Note: the PDK is modified. The flow below ran on IHP SG13G2 with a modified .lib file, in which the cells' delays, pin capacitances and power were randomly rescaled. The results are therefore not those of the original IHP SG13G2. The other PDK files (.lef, .gds, wire RC) are unchanged.

**config.mk**
```make
export PLATFORM = ihp-sg13g2
export DESIGN_NAME = moving_avg_stereo
export DESIGN_NICKNAME = d
export VERILOG_FILES = /design/src/rtl/moving_avg_stereo.sv
export SDC_FILE = /design/constraint.sdc
export NUM_CORES = 1
export LEC_CHECK = 0
export BUFFER_PORTS_ARGS = -buffer_cell sg13g2_buf_4
export CAP_MARGIN = 20
export CORE_MARGIN = 18
export CORE_UTILIZATION = 30
export DETAILED_ROUTE_END_ITERATION = 8
export LIB_FILES = /design/modified/sg13g2_stdcell_typ_1p20V_25C.lib
export PLACE_DENSITY = 0.41
export SETUP_SLACK_MARGIN = 0.5
export SLEW_MARGIN = 5
export SYNTH_ARGS = -nofsm -noshare
export SYNTH_HDL_FRONTEND = slang
export SYNTH_SLANG_ARGS = --single-unit
```
**constraint.sdc**
```tcl
create_clock -name clk -period 7.3 [get_ports clk]
set_input_delay 0.73 -clock clk [delete_from_list [all_inputs] [get_ports clk]]
set_output_delay 0.73 -clock clk [all_outputs]
set_load 0.01 [all_outputs]
```
**src/rtl/moving_avg_stereo.sv**
```systemverilog
// rtl/moving_avg_stereo.sv - stereo power-of-two boxcar moving-average filter with valid/ready handshake
//
// Purpose:
//   Averages the last N = 2**LOG2_N samples of each channel. Left and right
//   share the write pointer and fill counter and advance in lockstep. Each
//   channel keeps a circular history buffer and an exact running sum, so one
//   accepted sample costs one add and one subtract per channel.
//
// Build option:
//   MOVAVG_ROUND_EN - when defined, the average is rounded half up and
//                     clamped to the signed maximum. When undefined, the
//                     average is floored (arithmetic shift).
//
// Ports:
//   clk        clock
//   reset      synchronous, active-high reset (also zeroes the outputs)
//   clear      synchronous flush of history; outputs hold their last values
//   in_valid   input sample pair present
//   in_ready   block can accept a pair this cycle
//   left_in    signed left sample
//   right_in   signed right sample
//   out_valid  output pair present
//   out_ready  downstream accepts the output this cycle
//   left_out   signed left average
//   right_out  signed right average
//   primed     N samples accepted since the last reset/clear

module moving_avg_stereo #(
    parameter int DATA_WIDTH = 24,
    parameter int LOG2_N     = 3
) (
    input  logic                         clk,
    input  logic                         reset,
    input  logic                         clear,
    input  logic                         in_valid,
    output logic                         in_ready,
    input  logic signed [DATA_WIDTH-1:0] left_in,
    input  logic signed [DATA_WIDTH-1:0] right_in,
    output logic                         out_valid,
    input  logic                         out_ready,
    output logic signed [DATA_WIDTH-1:0] left_out,
    output logic signed [DATA_WIDTH-1:0] right_out,
    output logic                         primed
);

    localparam int N  = 1 << LOG2_N;
    localparam int SW = DATA_WIDTH + LOG2_N;   // running-sum width: N full-scale samples fit exactly

    localparam logic [LOG2_N:0] FILL_FULL = (LOG2_N + 1)'(N);

`ifdef MOVAVG_ROUND_EN
    localparam logic signed [SW:0]           HALF    = (SW + 1)'(N / 2);
    localparam logic signed [DATA_WIDTH-1:0] OUT_MAX = {1'b0, {(DATA_WIDTH - 1){1'b1}}};
`endif

    // Sign-extend a sample to running-sum width.
    function automatic logic signed [SW-1:0] widen(input logic signed [DATA_WIDTH-1:0] x);
        return {{LOG2_N{x[DATA_WIDTH-1]}}, x};
    endfunction

    // Divide a running sum by N.
    function automatic logic signed [DATA_WIDTH-1:0] average(input logic signed [SW-1:0] s);
`ifdef MOVAVG_ROUND_EN
        logic signed [SW:0]       wide;
        logic        [DATA_WIDTH:0] q;
        // One extra bit so adding the half-LSB cannot wrap a full-scale sum.
        wide = $signed({s[SW-1], s}) + HALF;
        q    = (DATA_WIDTH + 1)'(wide >>> LOG2_N);
        // Rounding only moves the result upwards, so only the positive
        // limit can be exceeded.
        if (!q[DATA_WIDTH] && q[DATA_WIDTH-1]) begin
            return OUT_MAX;
        end
        return $signed(q[DATA_WIDTH-1:0]);
`else
        return DATA_WIDTH'(s >>> LOG2_N);
`endif
    endfunction

    logic signed [DATA_WIDTH-1:0] hist_l [N];
    logic signed [DATA_WIDTH-1:0] hist_r [N];
    logic signed [SW-1:0]         sum_l;
    logic signed [SW-1:0]         sum_r;
    logic        [LOG2_N-1:0]     wptr;
    logic        [LOG2_N:0]       fill;

    logic                         accept;
    logic signed [DATA_WIDTH-1:0] oldest_l;
    logic signed [DATA_WIDTH-1:0] oldest_r;
    logic signed [SW-1:0]         sum_next_l;
    logic signed [SW-1:0]         sum_next_r;

    // A full output register stalls the input unless it is drained in the
    // same cycle; clear always blocks the input so the flush is clean.
    assign in_ready = !clear && (!out_valid || out_ready);
    assign primed   = (fill == FILL_FULL);

    always_comb begin
        accept     = in_valid && in_ready;
        oldest_l   = hist_l[wptr];
        oldest_r   = hist_r[wptr];
        // The entry at wptr is the sample leaving the window.
        sum_next_l = sum_l + widen(left_in)  - widen(oldest_l);
        sum_next_r = sum_r + widen(right_in) - widen(oldest_r);
    end

    always_ff @(posedge clk) begin
        if (reset) begin
            for (int i = 0; i < N; i++) begin
                hist_l[i] <= '0;
                hist_r[i] <= '0;
            end
            sum_l     <= '0;
            sum_r     <= '0;
            wptr      <= '0;
            fill      <= '0;
            out_valid <= 1'b0;
            left_out  <= '0;
            right_out <= '0;
        end else if (clear) begin
            // Output data registers deliberately keep their last values.
            for (int i = 0; i < N; i++) begin
                hist_l[i] <= '0;
                hist_r[i] <= '0;
            end
            sum_l     <= '0;
            sum_r     <= '0;
            wptr      <= '0;
            fill      <= '0;
            out_valid <= 1'b0;
        end else if (accept) begin
            hist_l[wptr] <= left_in;
            hist_r[wptr] <= right_in;
            sum_l        <= sum_next_l;
            sum_r        <= sum_next_r;
            wptr         <= wptr + LOG2_N'(1);
            if (fill != FILL_FULL) begin
                fill <= fill + (LOG2_N + 1)'(1);
            end
            // Accept with a simultaneous pop simply replaces the result.
            out_valid <= 1'b1;
            left_out  <= average(sum_next_l);
            right_out <= average(sum_next_r);
        end else if (out_valid && out_ready) begin
            out_valid <= 1'b0;
        end
    end

endmodule

```
**ihp-sg13g2_excerpts/config.mk**
```make
# Excerpt of ihp-sg13g2/config.mk
# The design's config.mk overrides what is set with ?=.
export DONT_USE_CELLS += \
sg13g2_lgcp_1 \
sg13g2_sighold \
sg13g2_slgcp_1 \
sg13g2_dfrbp_2
export IO_PLACER_V ?= Metal2
export IO_PLACER_H ?= Metal3
export CORE_MARGIN ?= 17.5
export PLACE_DENSITY ?= 0.65
export MIN_ROUTING_LAYER    ?= Metal2
export MAX_ROUTING_LAYER    ?= Metal5
```
**ihp-sg13g2_excerpts/tech.lef**
```lef
# Excerpt of ihp-sg13g2/lef/sg13g2_tech.lef
LAYER Metal2
  TYPE ROUTING ;
  DIRECTION VERTICAL ;
  PITCH 0.48 ;
  WIDTH 0.20 ;
END Metal2
LAYER Metal3
  TYPE ROUTING ;
  DIRECTION HORIZONTAL ;
  PITCH 0.42 ;
  WIDTH 0.20 ;
END Metal3
LAYER Metal4
  TYPE ROUTING ;
  DIRECTION VERTICAL ;
  PITCH 0.48 ;
  WIDTH 0.20 ;
END Metal4
LAYER Metal5
  TYPE ROUTING ;
  DIRECTION HORIZONTAL ;
  PITCH 0.42 ;
  WIDTH 0.20 ;
END Metal5
# Excerpt of ihp-sg13g2/lef/sg13g2_stdcell.lef
SITE CoreSite
  CLASS CORE ;
  SIZE 0.48 BY 3.78 ;
END CoreSite
```
**ihp-sg13g2_excerpts/setRC.tcl**
```tcl
# Excerpt of ihp-sg13g2/setRC.tcl
# Resistance in kohm and capacitance in pF, per um of wire. Final timing uses extracted values instead.
set_layer_rc -layer Metal2 -resistance 2.53519E-03 -capacitance 1.69121E-04
set_layer_rc -layer Metal3 -resistance 1.54329E-03 -capacitance 1.82832E-04
set_layer_rc -layer Metal4 -resistance 6.31424E-04 -capacitance 1.66454E-04
set_layer_rc -layer Metal5 -resistance 6.84051E-04 -capacitance 8.57431E-05
set_wire_rc -signal -resistance 2.07259E-03 -capacitance 1.73072E-04
set_wire_rc -clock -resistance 2.48603E-03 -capacitance 1.44812E-04
```
**ihp-sg13g2_excerpts/modified/cells.lib**
```liberty
/* Modified .lib (not the original IHP SG13G2 values) */
/* Excerpt of the modified library that the flow read. It holds, for a selection of cell families,
   the type with the most instances after synthesis (run 1). It also covers part of the worst setup
   path after synthesis (run 1). Delay tables are given for some arcs of that path, cut to the rows
   and columns near its slews and loads. Of an arc's conditions, only those that set its delay on
   the path are kept. Further tables are examples, with their first few index points only.
   Everything else is left out. */
/* /design/modified/sg13g2_stdcell_typ_1p20V_25C.lib (modified) */
library (sg13g2_stdcell_typ_1p20V_25C) {
  delay_model : table_lookup;
  capacitive_load_unit (1,pf);
  leakage_power_unit : "1pW";
  time_unit : "1ns";
  voltage_unit : "1V";
  nom_voltage : 1.2;
  power_lut_template (POWER_7x7ds1) {
    variable_1 : input_transition_time;
    variable_2 : total_output_net_capacitance;
  }
  lu_table_template (TIMING_DELAY_7x7ds1) {
    variable_1 : input_net_transition;
    variable_2 : total_output_net_capacitance;
  }
  power_lut_template (passive_POWER_7x1ds1) {
    variable_1 : input_transition_time;
  }
  cell (sg13g2_a21o_1) {
    area : 12.7008;
    pin (X) {
      direction : "output";
      function : "((A1*A2)+B1)";
      timing () {
        related_pin : "A2";
        timing_sense : positive_unate;
        timing_type : combinational;
        when : "!B1";
        cell_fall (TIMING_DELAY_7x7ds1) {
          index_1 ("0.0186, 0.0966, 0.174");
          index_2 ("0.001, 0.0234, 0.039");
          values ( \
            "0.192056, 0.315213, 0.384317", \
            "0.251746, 0.376159, 0.445145", \
            "0.293286, 0.420328, 0.489881" \
          );
        }
      }
    }
    pin (A1) {
      direction : "input";
      capacitance : 0.00190231;
      rise_capacitance : 0.00189699;
      fall_capacitance : 0.00190763;
    }
    pin (A2) {
      direction : "input";
      capacitance : 0.00196514;
      rise_capacitance : 0.00199597;
      fall_capacitance : 0.0019343;
    }
    pin (B1) {
      direction : "input";
      capacitance : 0.00184214;
      rise_capacitance : 0.00188717;
      fall_capacitance : 0.00179712;
    }
  }
  cell (sg13g2_a21oi_1) {
    area : 9.072;
    cell_leakage_power : 144.241;
    pin (Y) {
      direction : "output";
      function : "!((A1*A2)+B1)";
    }
    pin (A1) {
      direction : "input";
      capacitance : 0.00210974;
      rise_capacitance : 0.00209014;
      fall_capacitance : 0.00212934;
    }
    pin (A2) {
      direction : "input";
      capacitance : 0.00213464;
      rise_capacitance : 0.00216707;
      fall_capacitance : 0.00210221;
    }
    pin (B1) {
      direction : "input";
      capacitance : 0.0020148;
      rise_capacitance : 0.00206416;
      fall_capacitance : 0.00196545;
    }
  }
  cell (sg13g2_and2_1) {
    area : 9.072;
    cell_leakage_power : 236.689;
    pin (X) {
      direction : "output";
      function : "(A*B)";
      timing () {
        related_pin : "A";
        timing_sense : positive_unate;
        timing_type : combinational;
        cell_rise (TIMING_DELAY_7x7ds1) {
          index_1 ("0.0186, 0.0966, 0.174");
          index_2 ("0.001, 0.0234, 0.039");
          values ( \
            "0.104087, 0.212079, 0.280692", \
            "0.154625, 0.264145, 0.332639", \
            "0.187789, 0.298606, 0.367455" \
          );
        }
      }
    }
    pin (A) {
      direction : "input";
      capacitance : 0.0021866;
      rise_capacitance : 0.00218816;
      fall_capacitance : 0.00218504;
    }
    pin (B) {
      direction : "input";
      capacitance : 0.00218106;
      rise_capacitance : 0.00222697;
      fall_capacitance : 0.00213516;
    }
  }
  cell (sg13g2_buf_1) {
    area : 7.2576;
    cell_leakage_power : 180.92;
    pin (X) {
      direction : "output";
      function : "A";
    }
    pin (A) {
      direction : "input";
      capacitance : 0.00160701;
      rise_capacitance : 0.00162784;
      fall_capacitance : 0.00158618;
    }
  }
  cell (sg13g2_buf_4) {
    area : 14.5152;
    pin (X) {
      direction : "output";
      function : "A";
      timing () {
        related_pin : "A";
        timing_sense : positive_unate;
        timing_type : combinational;
        cell_fall (TIMING_DELAY_7x7ds1) {
          index_1 ("0.0186, 0.0966, 0.174");
          index_2 ("0.001, 0.0936, 0.156");
          values ( \
            "0.102409, 0.207699, 0.265777", \
            "0.163746, 0.27069, 0.329025", \
            "0.204221, 0.314586, 0.372869" \
          );
        }
      }
    }
    pin (A) {
      direction : "input";
      capacitance : 0.00262853;
      rise_capacitance : 0.00274003;
      fall_capacitance : 0.00251703;
    }
  }
  cell (sg13g2_dfrbpq_1) {
    area : 48.9888;
    cell_leakage_power : 878.088;
    pin (Q) {
      direction : "output";
      function : "IQ";
      timing () {
        related_pin : "CLK";
        timing_sense : non_unate;
        timing_type : rising_edge;
        cell_rise (TIMING_DELAY_7x7ds1) {
          index_1 ("0.0186, 0.0966");
          index_2 ("0.001, 0.0234");
          values ( \
            "0.281362, 0.398801", \
            "0.348989, 0.467464" \
          );
        }
      }
    }
    pin (CLK) {
      direction : "input";
      capacitance : 0.00235423;
      rise_capacitance : 0.00252395;
      fall_capacitance : 0.00215622;
      internal_power () {
        rise_power (passive_POWER_7x1ds1) {
          index_1 ("0.0186, 0.0966");
          values ( \
            "0.0145818, 0.0140719" \
          );
        }
      }
    }
    pin (D) {
      direction : "input";
      capacitance : 0.00120668;
      rise_capacitance : 0.0011981;
      fall_capacitance : 0.00121526;
    }
    pin (RESET_B) {
      direction : "input";
      capacitance : 0.00432366;
      rise_capacitance : 0.0043321;
      fall_capacitance : 0.00431662;
    }
    ff (IQ,IQN) {
      clear : "RESET_B'";
      clocked_on : "CLK";
      next_state : "D";
    }
  }
  cell (sg13g2_inv_1) {
    area : 5.4432;
    cell_leakage_power : 129.787;
    pin (Y) {
      direction : "output";
      function : "!(A)";
      timing () {
        related_pin : "A";
        timing_sense : negative_unate;
        timing_type : combinational;
        cell_rise (TIMING_DELAY_7x7ds1) {
          index_1 ("0.0186, 0.0966");
          index_2 ("0.001, 0.0234, 0.039");
          values ( \
            "0.0359882, 0.14857, 0.22424", \
            "0.0697084, 0.222913, 0.301598" \
          );
        }
      }
    }
    pin (A) {
      direction : "input";
      capacitance : 0.0026954;
      rise_capacitance : 0.00274405;
      fall_capacitance : 0.00264677;
    }
  }
  cell (sg13g2_mux2_1) {
    area : 18.144;
    pin (X) {
      direction : "output";
      function : "(!S*A0)+(S*A1)";
      timing () {
        related_pin : "A1";
        timing_sense : positive_unate;
        timing_type : combinational;
        cell_fall (TIMING_DELAY_7x7ds1) {
          index_1 ("0.0186, 0.0966");
          index_2 ("0.001, 0.0234");
          values ( \
            "0.127061, 0.225016", \
            "0.168564, 0.267812" \
          );
        }
      }
    }
    pin (A0) {
      direction : "input";
      capacitance : 0.00272494;
      rise_capacitance : 0.00276655;
      fall_capacitance : 0.00268332;
    }
    pin (A1) {
      direction : "input";
      capacitance : 0.00282692;
      rise_capacitance : 0.00286836;
      fall_capacitance : 0.00278547;
    }
    pin (S) {
      direction : "input";
      capacitance : 0.0049493;
      rise_capacitance : 0.00499466;
      fall_capacitance : 0.00490395;
    }
  }
  cell (sg13g2_mux4_1) {
    area : 38.1024;
    cell_leakage_power : 878.803;
    pin (X) {
      direction : "output";
      function : "(A0*(!S0*!S1))+(A1*(S0*!S1))+(A2*(!S0*S1))+(A3*(S0*S1))";
    }
    pin (A0) {
      direction : "input";
      capacitance : 0.00272675;
      rise_capacitance : 0.00276936;
      fall_capacitance : 0.00268414;
    }
    pin (A1) {
      direction : "input";
      capacitance : 0.00270455;
      rise_capacitance : 0.00274454;
      fall_capacitance : 0.00266456;
    }
    pin (A2) {
      direction : "input";
      capacitance : 0.00272543;
      rise_capacitance : 0.00276634;
      fall_capacitance : 0.00268451;
    }
    pin (A3) {
      direction : "input";
      capacitance : 0.00278595;
      rise_capacitance : 0.00282572;
      fall_capacitance : 0.00274618;
    }
    pin (S0) {
      direction : "input";
      capacitance : 0.0080838;
      rise_capacitance : 0.00963405;
      fall_capacitance : 0.00653356;
    }
    pin (S1) {
      direction : "input";
      capacitance : 0.00491769;
      rise_capacitance : 0.00497183;
      fall_capacitance : 0.00486354;
    }
  }
  cell (sg13g2_nand2_1) {
    area : 7.2576;
    cell_leakage_power : 125.931;
    pin (Y) {
      direction : "output";
      function : "!(A*B)";
      timing () {
        related_pin : "B";
        timing_sense : negative_unate;
        timing_type : combinational;
        cell_rise (TIMING_DELAY_7x7ds1) {
          index_1 ("0.0186, 0.0966");
          index_2 ("0.001, 0.0234");
          values ( \
            "0.040513, 0.138063", \
            "0.079922, 0.204214" \
          );
        }
      }
      internal_power () {
        related_pin : "B";
        rise_power (POWER_7x7ds1) {
          index_1 ("0.0186, 0.0966");
          index_2 ("0.001, 0.0234, 0.039");
          values ( \
            "0.00251278, 0.00270283, 0.00267104", \
            "0.00231626, 0.00252747, 0.00253417" \
          );
        }
      }
    }
    pin (A) {
      direction : "input";
      capacitance : 0.00274163;
      rise_capacitance : 0.00278126;
      fall_capacitance : 0.00270201;
    }
    pin (B) {
      direction : "input";
      capacitance : 0.00282921;
      rise_capacitance : 0.00294123;
      fall_capacitance : 0.00271719;
    }
  }
  cell (sg13g2_nor2_1) {
    area : 7.2576;
    cell_leakage_power : 158.384;
    pin (Y) {
      direction : "output";
      function : "!(A+B)";
      timing () {
        related_pin : "B";
        timing_sense : negative_unate;
        timing_type : combinational;
        cell_fall (TIMING_DELAY_7x7ds1) {
          index_1 ("0.0966, 0.174");
          index_2 ("0.001, 0.0234");
          values ( \
            "0.0708423, 0.196441", \
            "0.0894515, 0.252817" \
          );
        }
      }
    }
    pin (A) {
      direction : "input";
      capacitance : 0.00249336;
      rise_capacitance : 0.00246999;
      fall_capacitance : 0.00251673;
    }
    pin (B) {
      direction : "input";
      capacitance : 0.00239363;
      rise_capacitance : 0.00245407;
      fall_capacitance : 0.00233318;
    }
  }
  cell (sg13g2_o21ai_1) {
    area : 9.072;
    cell_leakage_power : 281.141;
    pin (Y) {
      direction : "output";
      function : "!((A1+A2)*B1)";
      timing () {
        related_pin : "B1";
        timing_sense : negative_unate;
        timing_type : combinational;
        when : "(!A1 * A2)";
        cell_rise (TIMING_DELAY_7x7ds1) {
          index_1 ("0.0186, 0.0966");
          index_2 ("0.001, 0.0234, 0.039");
          values ( \
            "0.0345989, 0.137099, 0.206119", \
            "0.0659894, 0.194378, 0.264899" \
          );
        }
      }
      internal_power () {
        related_pin : "B1";
        rise_power (POWER_7x7ds1) {
          index_1 ("0.0186, 0.0966");
          index_2 ("0.001, 0.0234, 0.039");
          values ( \
            "0.0025029, 0.00326191, 0.00325064", \
            "0.00227624, 0.00291308, 0.00297067" \
          );
        }
      }
    }
    pin (A1) {
      direction : "input";
      capacitance : 0.00340527;
      rise_capacitance : 0.00349882;
      fall_capacitance : 0.00331171;
    }
    pin (A2) {
      direction : "input";
      capacitance : 0.00337401;
      rise_capacitance : 0.00356282;
      fall_capacitance : 0.0031852;
    }
    pin (B1) {
      direction : "input";
      capacitance : 0.00324173;
      rise_capacitance : 0.00333262;
      fall_capacitance : 0.00315084;
    }
  }
  cell (sg13g2_or2_1) {
    area : 9.072;
    cell_leakage_power : 248.173;
    pin (X) {
      direction : "output";
      function : "(A+B)";
      timing () {
        related_pin : "A";
        timing_sense : positive_unate;
        timing_type : combinational;
        cell_rise (TIMING_DELAY_7x7ds1) {
          index_1 ("0.0186, 0.0966");
          index_2 ("0.001, 0.0234, 0.039");
          values ( \
            "0.059185, 0.128458, 0.174063", \
            "0.0982069, 0.168029, 0.21369" \
          );
        }
      }
    }
    pin (A) {
      direction : "input";
      capacitance : 0.00182687;
      rise_capacitance : 0.00181988;
      fall_capacitance : 0.00183386;
    }
    pin (B) {
      direction : "input";
      capacitance : 0.00169987;
      rise_capacitance : 0.00173823;
      fall_capacitance : 0.0016615;
    }
  }
  cell (sg13g2_tiehi) {
    area : 7.2576;
    cell_leakage_power : 137.036;
    pin (L_HI) {
      direction : "output";
      function : "1";
    }
  }
  cell (sg13g2_xnor2_1) {
    area : 14.5152;
    cell_leakage_power : 407.063;
    pin (Y) {
      direction : "output";
      function : "!(A^B)";
      timing () {
        related_pin : "A";
        timing_sense : non_unate;
        timing_type : combinational;
        cell_rise (TIMING_DELAY_7x7ds1) {
          index_1 ("0.0186, 0.0966");
          index_2 ("0.001, 0.0234, 0.039");
          values ( \
            "0.0592917, 0.203192, 0.301218", \
            "0.0893122, 0.238255, 0.336678" \
          );
        }
      }
    }
    pin (A) {
      direction : "input";
      capacitance : 0.00556557;
      rise_capacitance : 0.00559843;
      fall_capacitance : 0.00553271;
    }
    pin (B) {
      direction : "input";
      capacitance : 0.00503743;
      rise_capacitance : 0.00505851;
      fall_capacitance : 0.00501634;
    }
  }
}
```
Results with the modified .lib:
After elaboration in Yosys (flattened, before gate mapping)
Memory sizes are Yosys's and may differ from the RTL's. A register that Yosys moved wholly into a read port is not among the register bits.
Cells that the tools add are included.
W data, S select, Z words.

operators by class
  $add $sub $neg = 6
  eq/ne operators = 2
  mux-type cells = 37
  bitwise operators = 17
  reduce and logical (&&, ||, !) cells = 12

operator list
  operator               number
  $mux W24               18
  $add A27 B24 Y27       2
  $sub A27 B24 Y27       2
  $reduce_or A24 Y1      2
  $mux W3                6
  $or A1 B1 Y1           16
  $mux W1                13
  $add A4 B1 Y4 const B  1
  $eq A4 B4 Y1 const B   1
  $ne A4 B4 Y1 const B   1
  $reduce_and A2 Y1      2
  $add A3 B1 Y3 const B  1
  $logic_and A1 B1 Y1    3
  $logic_not A1 Y1       2
  $reduce_bool A2 Y1     1
  $reduce_or A2 Y1       1
  $logic_or A1 B1 Y1     1
  $not A1 Y1             1

storage, ports and cells
  bits in registers = 110
  bits in writable memories = 384
  bits of input ports = 53
  output and inout port bits = 51
  word-level logic and storage cells = 83
  memories kept = 2

memories
  name    words  width  read ports  clocked after Yosys merged registers in  write ports  line  RTL
  hist_l  8      24     1           1                                        8            80    logic signed [DATA_WIDTH-1:0] hist_l [N];
  hist_r  8      24     1           1                                        8            81    logic signed [DATA_WIDTH-1:0] hist_r [N];

Longest topological paths before layout
Gate-level depths: netlist (run 1).

  depth after elaboration = 10
  depth in mapped cells = 25
  depth with buffers taken out = 16

Worst setup path after synthesis (run 1)
OpenSTA, ideal clock, no wires.

  kind = reg-to-reg
  from = register (tool-made name)
  to = register sum_l[21]
  setup time = 258 ps
  data arrival time = 4565 ps
  path slack = 2477 ps
  cell stages (with the launch flop) = 24
  path buffers = 7
  clock period less this slack = 4823 ps
  path through = dfrbpq_1 > buf_16 > buf_8 > mux4_1 > mux2_1 > buf_2 > nand2_1 > nor2_1 > a221oi_1 > buf_2 > a22oi_1 > o21ai_1 > buf_8 > a221oi_1 > buf_2 > o21ai_1 > nand2_1 > a221oi_1 > nand2_1 > a21o_1 > buf_4 > a21oi_1 > mux2_1 > nor3_1

RTL lines
  what                  line  RTL
  to (signal assigned)  134   sum_l <= sum_next_l;
  to (decl)             82    logic signed [SW-1:0] sum_l;

Use of the excerpt's cells after synthesis (run 1)
cells by type
  cell type         number  area (um^2)
  nand2_1           619     4492.5
  o21ai_1           517     4690.2
  dfrbpq_1          497     24347.4
  buf_1             327     2373.2
  nor2_1            231     1676.5
  inv_1             164     892.7
  xnor2_1           133     1930.5
  a21oi_1           109     988.8
  mux4_1            89      3391.1
  mux2_1            75      1360.8
  a21o_1            37      469.9
  and2_1            34      308.4
  or2_1             25      226.8
  buf_4             24      348.4
  tiehi             1       7.3
  other types (23)  482     5600.2
  total             3364    53104.8

Worst setup path after synthesis (run 1), arc by arc
OpenSTA, ideal clock, no wires.

launch
  kind = reg-to-reg
  clock arrival at the launching flip-flop = 0.0000 ns

arcs
  cell type  arc       edge in and out  input transition (ns)  fanout  load capacitance (pF)  cell delay (ns)
  dfrbpq_1   CLK -> Q  rise -> rise     0.0000                 1       0.0123                 0.3244
  buf_16     A -> X    rise -> rise     0.1090                 9       0.0546                 0.1777
  buf_8      A -> X    rise -> rise     0.0516                 10      0.0731                 0.1644
  mux4_1     S0 -> X   rise -> fall     0.0826                 1       0.0028                 0.3062
  mux2_1     A1 -> X   fall -> fall     0.0497                 1       0.0018                 0.1473
  buf_2      A -> X    fall -> fall     0.0428                 5       0.0146                 0.1487
  nand2_1    B -> Y    fall -> rise     0.0592                 5       0.0135                 0.1231
  nor2_1     B -> Y    rise -> fall     0.1297                 1       0.0021                 0.0856
  a221oi_1   A2 -> Y   fall -> rise     0.0582                 1       0.0019                 0.2711
  buf_2      A -> X    rise -> rise     0.1838                 5       0.0110                 0.2228
  a22oi_1    A2 -> Y   rise -> fall     0.0674                 1       0.0032                 0.1470
  o21ai_1    A2 -> Y   fall -> rise     0.1238                 1       0.0062                 0.1772
  buf_8      A -> X    rise -> rise     0.1460                 10      0.0271                 0.1967
  a221oi_1   B1 -> Y   rise -> fall     0.0538                 1       0.0018                 0.1215
  buf_2      A -> X    fall -> fall     0.1655                 3       0.0078                 0.2103
  o21ai_1    B1 -> Y   fall -> rise     0.0513                 3       0.0083                 0.0848
  nand2_1    A -> Y    rise -> fall     0.1805                 3       0.0094                 0.1804
  a221oi_1   B2 -> Y   fall -> rise     0.1410                 1       0.0028                 0.3146
  nand2_1    A -> Y    rise -> fall     0.2151                 2       0.0069                 0.1668
  a21o_1     A2 -> X   fall -> fall     0.1283                 1       0.0025                 0.2773
  buf_4      A -> X    fall -> fall     0.0524                 4       0.0113                 0.1408
  a21oi_1    A2 -> Y   fall -> rise     0.0411                 1       0.0050                 0.1657
  mux2_1     S -> X    rise -> fall     0.1563                 2       0.0050                 0.2622
  nor3_1     A -> Y    fall -> rise     0.0548                 1       0.0012                 0.1482

end of the path
  data arrival time = 4.5648 ns
  data required time = 7.0419 ns
  path slack = 2.4771 ns

Results with the modified .lib:
==> results of run 1 <==
[metal layers]
metal | GRT usage | routed length (µm) | vias to the layer above
Metal5 | 0 | 0 | -
Metal4 | 0 | 821 | 0
Metal3 | 0.123 | 53400 | 129
Metal2 | 0.174 | 64100 | 10400
Metal1 | - | - | 12400
[sequential cells by signal (all words and copies together), names as in the netlist, named ones only]
signal / cells
hist_l: 192
hist_r: 192
sum_l: 27
sum_r: 27
left_out: 24
right_out: 24
fill: 4
wptr: 3
out_valid: 1
[Yosys cell counts, types with 2 or more instances]
library cell  instances
nand4_1               7
a21o_1               37
mux4_1               89
a21oi_2               6
buf_2                28
xor2_1               36
xnor2_1             133
buf_8                25
nor4_1               12
and3_1               13
inv_1               164
dfrbpq_1            497
mux2_1               75
nor3_1               29
or2_1                25
nand3b_1              6
a21oi_1             109
a221oi_1             37
and4_1                4
buf_4                24
nor2b_1              29
or3_1                10
and2_1               34
or4_1                 2
nand2_1             619
nand2b_1             20
nor2_2                2
a22oi_1              70
buf_16                3
nand3_1             139
buf_1               327
o21ai_1             517
nor2_1              231
[final cells by class]
cell class	instances	area, µm²	area share
Timing Repair Buffer	425	3940	0.0649
Inverter	164	893	0.0147
Clock buffer	83	3730	0.0615
Sequential cell	497	24300	0.401
Multi-Input combinational cell	2294	24200	0.398
Tie cell	497	3610	0.0594
[worst max-delay path: stages (launching register included)]
cell and delay, ps:
dfrbpq_1 570, buf_4 430, buf_2 320, mux4_1 400, a21o_1 390, nand2_1 320
a22oi_1 410, nand4_1 330, a221oi_1 410, nor4_1 220, a221oi_1 300, buf_1 290
or3_2 180, nand2_2 110, a221oi_1 370, a22oi_1 330, a21o_1 340, a21oi_2 120
[cells by family after synthesis]
| group | Yosys count |
|---|---|
| other cells | 1 |
| simple gates | 1185 |
| mux | 164 |
| xor+xnor | 169 |
| buf+inv | 572 |
| flops | 497 |
| compound gates | 776 |
[worst paths after layout]
path            startpoint       endpoint  slack [ps]  cells after the start
max reg2reg       register      sum_r[25]        1170                     17
min reg2reg  hist_r[2][23]  hist_r[2][23]         520                      2
max               register      sum_r[25]        1170                     17
min            right_in[8]   hist_r[2][8]         500                      3
[power by group]
part / internal [mW] / switching (mW)
registers: 4.92 / 0.0257
logic: 0.281 / 0.359
clock network: 2.22 / 0.755
total: 7.42 / 1.14
[cell usage in the layout, fill, tap and decap left out, drive strengths merged, types with 11 or more instances in the layout]
cell / n
nor2b: 29
nand2b: 20
nand2: 620
a221oi: 37
a21oi: 115
tiehi: 497
and3: 13
dfrbpq: 497
nor4: 13
nand3: 139
or3: 11
or2: 25
buf: 508
a22oi: 70
mux2: 75
a21o: 37
mux4: 89
xnor2: 133
o21ai: 517
xor2: 36
nor2: 233
inv: 164
and2: 34
nor3: 29
[metrics by stage]
step / setup WS [ps] / total power, mW
final: 1170 / 8.58
after global routing: 484 / 8.81
after CTS: 580 / 8.61
after detailed placement: 450 / 5.65
after global placement: 582 / 5.66
after floorplan: 2480 / 5.49
[repair_timing]
action                                  4_1_cts  5_1_grt
resized for setup                             1       22
endpoints found under the setup margin        1       30
setup buffers                                 0       23
pin swaps                                     0       11
==> impl_metrics.json, run 1 <==
{
  "power_density_nw_per_um2": 141,
  "status": "finished, violations left",
  "first_iter_violations": 852,
  "vias_per_cell": 5.81,
  "slew_violations": 0,
  "rows": 111,
  "synth_xor_area_frac": 0.0462,
  "drv_cap": 0,
  "grt_start_max_net_pins": 17,
  "gp_congestion": 0.455,
  "io_buffers": 103,
  "critPathRequiredTime_ps": 7570,
  "fin_tns_setup_ps": 0,
  "fp.dieH_um": 457,
  "place_hpwl_mm": 91.2,
  "fin_crit_sh": 0.840,
  "grt_use_total": 0.0731,
  "cp_max_fo": 7,
  "drt_first_pass_iters": 4,
  "cts_max_path_buffers": 3,
  "yosysUniqueCellTypes": 38,
  "synth_top_cell_area_share": 0.458,
  "drtAntennaViolNets": 0,
  "fin_util": 0.344,
  "tightest_slew_ps": 1100,
  "cts_buffers": 80,
  "dpl_cell_area_um2": 56700,
  "timing.final.crit_period_ps": 6130,
  "hold_path_class": "in -> reg",
  "max_freq_mhz": 163,
  "synth_compound_area_frac": 0.142,
  "antennaDiodeCount": 0,
  "peakVddDrop_v": 0.00259,
  "dpl.cell_count": 3854,
  "synth_top_area_cell": "dfrbpq_1",
  "synth_simple_gate_area_frac": 0.177,
  "nets": 4012,
  "avgSynthCellArea_um2": 15.8,
  "synth_area_leaders": "dfrbpq_1, o21ai_1, nand2_1",
  "finalHoldViolations": 0,
  "grt_pass1_vias": 23900,
  "gr-total-overflow": 0,
  "fillers": 11600,
  "chipWidth_um": 457,
  "synth_comb_area_leader": "simple AND/OR/NAND/NOR gates",
  "syn-cell-area_um2": 53100,
  "finClkSkew_ps": 11.5,
  "start_util": 0.301,
  "rsz0062_at_grt": "no",
  "ios": 104,
  "n_tap_cell": 0,
  "path_class": "reg -> reg",
  "cts.sinks": 497,
  "ys.warnings.count": 1,
  "max-slew-margin-rel": 0.561,
  "whs_ps": 497,
  "clk_pin_slew_worst_paths_ps": 40,
  "fin_area_um2": 60700,
  "yosysSeqAreaShare": 0.458,
  "detail_route.wirelength_mm": 118,
  "synthCells": 3364,
  "area_growth_pct": 14.3,
  "grt_pass1_wl_mm": 177,
  "cts_tree": "done",
  "h-tree-depth": 4,
  "clock_latency_ps": 550,
  "muxShareOfSynthArea": 0.0895,
  "cts_root_buf": "buf_16",
  "drive_above_1_share": 0.0581,
  "arrival_ps": 6400,
  "antenna_found_initial": 0,
  "cp-start-kind": "register",
  "setup_violations": 0,
  "crit_path_end_kind": "register",
  "vias": 23000,
  "core_um2": 176000,
  "final_cells": 3960,
  "ys.flop_type": "dfrbpq_1",
  "ys_seq_elements": 497,
  "leakagePower_nw": 17200,
  "holdBufCountCts": 0,
  "violations": "fanout limit",
  "drc": 0,
  "avgRoutedWirePerCell_um": 29.9,
  "dieArea_um2": 209000,
  "drv_fanout": 1
}
Power figures use the tool's default switching activity.
==> run 2: changes to the inputs <==
Settings changed: PLACE_DENSITY 0.41 to 0.43.
Clock period 7.3 ns to 5.1 ns, I/O delays scaled along.
Results with the modified .lib:
==> impl_metrics.json, run 2 (same netlist as run 1, synthesis figures left out) <==
{
  "status": "finished, violations left",
  "violations": "fanout limit, setup timing",
  "slew_violations": 0,
  "cts_tree": "done",
  "fillers": 11400,
  "cp-start-kind": "register",
  "arrival_ps": 6290,
  "critPathRequiredTime_ps": 5350,
  "dieArea_um2": 209000,
  "cts_buffers": 80,
  "antenna_found_initial": 0,
  "pre_cts_ws_ps": -954,
  "drt_first_pass_iters": 5,
  "dpl.cell_count": 4237,
  "first_iter_violations": 889,
  "comb_power_share": 0.097,
  "cts_max_path_buffers": 3,
  "drive_above_1_share": 0.0948,
  "crit_path_end_kind": "register",
  "max_freq_mhz": 166,
  "power.internal_mw": 10.8,
  "nets": 4505,
  "timing.final.crit_period_ps": 6040,
  "tightest_slew_ps": 977,
  "clk_pin_slew_worst_paths_ps": 40,
  "layout_commonest_cell": "buf_1",
  "area_growth_pct": 23.2,
  "fp.dieH_um": 457,
  "antennaDiodeCount": 0,
  "crit_family": "buffers and inverters",
  "rsz0062_at_grt": "yes",
  "max_stage_delay_ps": 380,
  "setup_violations": 46,
  "rows": 111,
  "cts.sinks": 497,
  "n_tap_cell": 0,
  "avgRoutedWirePerCell_um": 26.9,
  "holdBufCountCts": 0,
  "max-slew-margin-rel": 0.610,
  "h-tree-depth": 4,
  "top_regs": "hist_l: 192 flops, hist_r: 192 flops",
  "drv_fanout": 1,
  "path_buf_inv": 21,
  "grt_use_total": 0.0740,
  "ios": 104,
  "drv_cap": 0,
  "drtAntennaViolNets": 0,
  "min-delay-start": "right_in[23]",
  "gp_congestion": 0.457,
  "cp_common_cell": "buf_1",
  "hold_path_class": "in -> reg",
  "worst_path_max_delay_cell": "dfrbpq_2",
  "gr-total-overflow": 0,
  "cp_num_cells": 34,
  "wl_metal2_mm": 63.6,
  "cts_root_buf": "buf_16",
  "path_class": "reg -> reg",
  "io_buffers": 103,
  "core_um2": 176000,
  "power_switching_mw": 1.72,
  "grt_start_max_net_pins": 17,
  "grt_pass1_vias": 25700,
  "grt_pass1_wl_mm": 182,
  "seqPwrFrac": 0.563,
  "final_cells": 4453,
  "leakagePower_nw": 16600,
  "place_hpwl_mm": 92.4,
  "drc": 0,
  "most-common-layout-cells": "buf_1, nand2_1, o21ai_1",
  "wl_metal4_mm": 1.62,
  "finClkSkew_ps": 12.4,
  "fin_area_um2": 65400,
  "route.metal3.wl_mm": 54.5,
  "detail_route.wirelength_mm": 120,
  "power_density_nw_per_um2": 192,
  "fin_util": 0.371,
  "peakVddDrop_v": 0.0127,
  "start_util": 0.301,
  "rr_worst_depth": 34,
  "worst_slack_ps": -939,
  "whs_ps": 274,
  "dpl_cell_area_um2": 59600,
  "clock_latency_ps": 550,
  "cp_max_fo": 5,
  "finalHoldViolations": 0,
  "vias_per_cell": 5.52,
  "fin_crit_sh": 1.18,
  "vias": 24600,
  "holdPathStages": 3,
  "sw_frac_of_total": 0.137,
  "chipWidth_um": 457,
  "p_clk_frac": 0.339
}
==> run 2: cell types whose count changed in the layout (fill, tap and decap cells not counted), sizes merged <==
cell,change
inv,+1
buf,+492
==> run 2: power groups by stage <==
stage	sequential, mW	combinational [mW]	clock [mW]
after global routing	7.08	1.36	4.46
after CTS	7.08	1.18	4.31
after floorplan	7.16	0.699	0
after detailed placement	7.17	1.06	0
final	7.08	1.22	4.26
after global placement	7.17	1.06	0
==> run 2: metrics by stage <==
step / TNS, ps / power (mW)
after floorplan: 0 / 7.86
after global placement: -20280 / 8.24
after detailed placement: -23160 / 8.23
after CTS: -11350 / 12.6
after global routing: -45110 / 12.9
final: -16740 / 12.6
==> run 2: per-layer routing <==
metal	vias up	part of all wire	track usage
Metal5	-	0	0
Metal4	0	0.014	0.00107
Metal3	216	0.46	0.125
Metal2	10900	0.53	0.174
Metal1	13400	-	-
==> run 2: path summary, 6_finish.rpt <==
check / endpoint / slack, ps
worst min register to register: hist_r[0][10] / 520
worst max-delay path: sum_r[5] / -940
worst max register to register: sum_r[5] / -940
worst min-delay path: hist_r[6][23] / 270
==> run 2: layout make-up <==
type	count	area [µm²]	share of cell area
clock inverters	1	10.9	0.000166
flip-flops and latches	497	24400	0.372
repair buffers	918	8280	0.127
tie cells	497	3610	0.0551
multi-input cells	2294	24600	0.376
clock buffers	82	3700	0.0565
inverters	164	894	0.0137
==> run 2: worst register-to-register path: cells and delay by family, from the launching register on <==
kind / cells / stage delay [ps]
muxes: 2 / 460
AOI/OAI and AO/OA: 7 / 1500
xor gates and xnor gates: 1 / 180
buffers and inverters: 21 / 2680
and+or+nand+nor: 3 / 530
DFF: 1 / 380
==> run 2: repair_timing <==
action / 4_1_cts / 5_1_grt
endpoints found under the setup margin: 75 / 86
setup buffers: 97 / 36
resized for setup: 136 / 63
pin swaps: 85 / 59
hold endpoints to repair: 0 / 0
==> run 3: changes to the inputs <==
Settings changed: CORE_MARGIN 18 to unset.
Results with the modified .lib:
==> impl_metrics.json, run 3 (same netlist as run 1, synthesis figures left out) <==
{
  "status": "finished, violations left",
  "violations": "fanout limit, setup timing",
  "cp_max_fo": 8,
  "path_class": "reg -> reg",
  "drt_first_pass_iters": 5,
  "fin_area_um2": 65400,
  "antenna_found_initial": 0,
  "dpl_cell_area_um2": 59500,
  "drv_fanout": 1,
  "grt_use_total": 0.0737,
  "cts_root_buf": "buf_16",
  "timing.final.crit_period_ps": 6050,
  "peakVddDrop_v": 0.0147,
  "most-common-layout-cells": "buf_1, nand2_1, o21ai_1",
  "sw_frac_of_total": 0.136,
  "place_hpwl_mm": 92.1,
  "p_clk_frac": 0.339,
  "cts_buffers": 80,
  "power_density_nw_per_um2": 193,
  "cts_max_path_buffers": 3,
  "h-tree-depth": 4,
  "area_growth_pct": 23.1,
  "cts.sinks": 497,
  "chipWidth_um": 456,
  "grt_pass1_vias": 25400,
  "drtAntennaViolNets": 0,
  "first_iter_violations": 856,
  "n_tap_cell": 0,
  "detail_route.wirelength_mm": 119,
  "avgRoutedWirePerCell_um": 27.1,
  "fillers": 11200,
  "fin_tns_setup_ps": -24350,
  "power_switching_mw": 1.71,
  "start_util": 0.304,
  "top_regs": "hist_l: 192 flops, hist_r: 192 flops",
  "rsz0062_at_grt": "yes",
  "max_freq_mhz": 165,
  "grt_pass1_wl_mm": 180,
  "finalHoldViolations": 0,
  "drc": 0,
  "clk_pin_slew_worst_paths_ps": 40,
  "gp_congestion": 0.454,
  "ios": 104,
  "register_area_um2": 24400,
  "drive_above_1_share": 0.104,
  "layout_commonest_cell": "buf_1",
  "slew_violations": 0,
  "arrival_ps": 6320,
  "comb_power_share": 0.100,
  "max_stage_delay_ps": 400,
  "power.internal_mw": 10.9,
  "seqPwrFrac": 0.562,
  "leakagePower_nw": 16400,
  "grt_start_max_net_pins": 17,
  "hold_path_class": "in -> reg",
  "worst_path_max_delay_cell": "dfrbpq_2",
  "vias": 24400,
  "worst_slack_ps": -951,
  "crit_path_end_kind": "register",
  "critPathRequiredTime_ps": 5370,
  "tightest_slew_ps": 1160,
  "finClkSkew_ps": 21.1,
  "core_um2": 175000,
  "fp.dieH_um": 456,
  "clock_latency_ps": 560,
  "holdBufCountCts": 0,
  "drv_cap": 0,
  "nets": 4450,
  "vias_per_cell": 5.54,
  "multi_input_area_um2": 24800,
  "rows": 110,
  "gr-total-overflow": 0,
  "cp-start-kind": "register",
  "dieArea_um2": 208000,
  "cp_common_cell": "buf_1",
  "setup_violations": 62,
  "max-slew-margin-rel": 0.537,
  "io_buffers": 103,
  "antennaDiodeCount": 0,
  "cts_tree": "done",
  "fin_crit_sh": 1.19
}
run 3: changes by cell type in the layout (fill, tap and decap cells not counted), sizes merged:
cell,delta
buf,-54
inv,-1
run 3: per-stage QoR:
step / util / worst slack (ps) / hold WS (ps) / power, mW / std cells
after floorplan: - / 366 / 476 / 7.86 / 3860
after CTS: 0.366 / -719 / 182 / 12.6 / 4355
final: 0.374 / -951 / 276 / 12.6 / 4398
after global routing: 0.374 / -1390 / 149 / 13.0 / 4398
after detailed placement: 0.340 / -964 / 504 / 8.24 / 4221
after global placement: 0.340 / -970 / 496 / 8.24 / 4221
run 3: final timing paths:
check,start,end,slack (ps),cells past startpoint
max,register,sum_r[5],-950,35
min,right_in[19],hist_r[4][19],280,3
min reg2reg,hist_l[0][0],hist_l[0][0],520,2
max reg2reg,register,sum_r[5],-950,35
run 3: final cells by class:
type | count | area share
clock buffer | 83 | 0.0571
sequential | 497 | 0.373
inverter | 164 | 0.0138
timing repair buffer | 863 | 0.122
tie | 497 | 0.0552
multi-input combinational | 2294 | 0.379
run 3: worst max-delay path: cells and delay by family, from the launching register on:
family,cells,cell delay [ps]
xor+xnor,1,180
buf+inv,22,2680
simple gates,3,510
mux,2,500
compound gates,7,1500
flops,1,400
run 3: layer usage:
| metal | up-vias | wire (µm) | global-route usage |
|---|---|---|---|
| Metal1 | 13300 | - | - |
| Metal2 | 10800 | 65000 | 0.178 |
| Metal3 | 197 | 52900 | 0.122 |
| Metal4 | 0 | 1270 | 0 |
| Metal5 | - | 0 | 0 |
run 3: what timing repair did:
action,in CTS,in global routing
resized for setup,86,166
setup buffers,51,43
setup endpoints to repair,77,86
pin swaps,55,104
run 3: power groups by stage:
stage	logic (mW)	registers, mW	clock network, mW
after floorplan	0.699	7.16	0
after global placement	1.06	7.18	0
after detailed placement	1.06	7.18	0
after CTS	1.14	7.08	4.33
after global routing	1.39	7.08	4.49
final	1.26	7.08	4.27
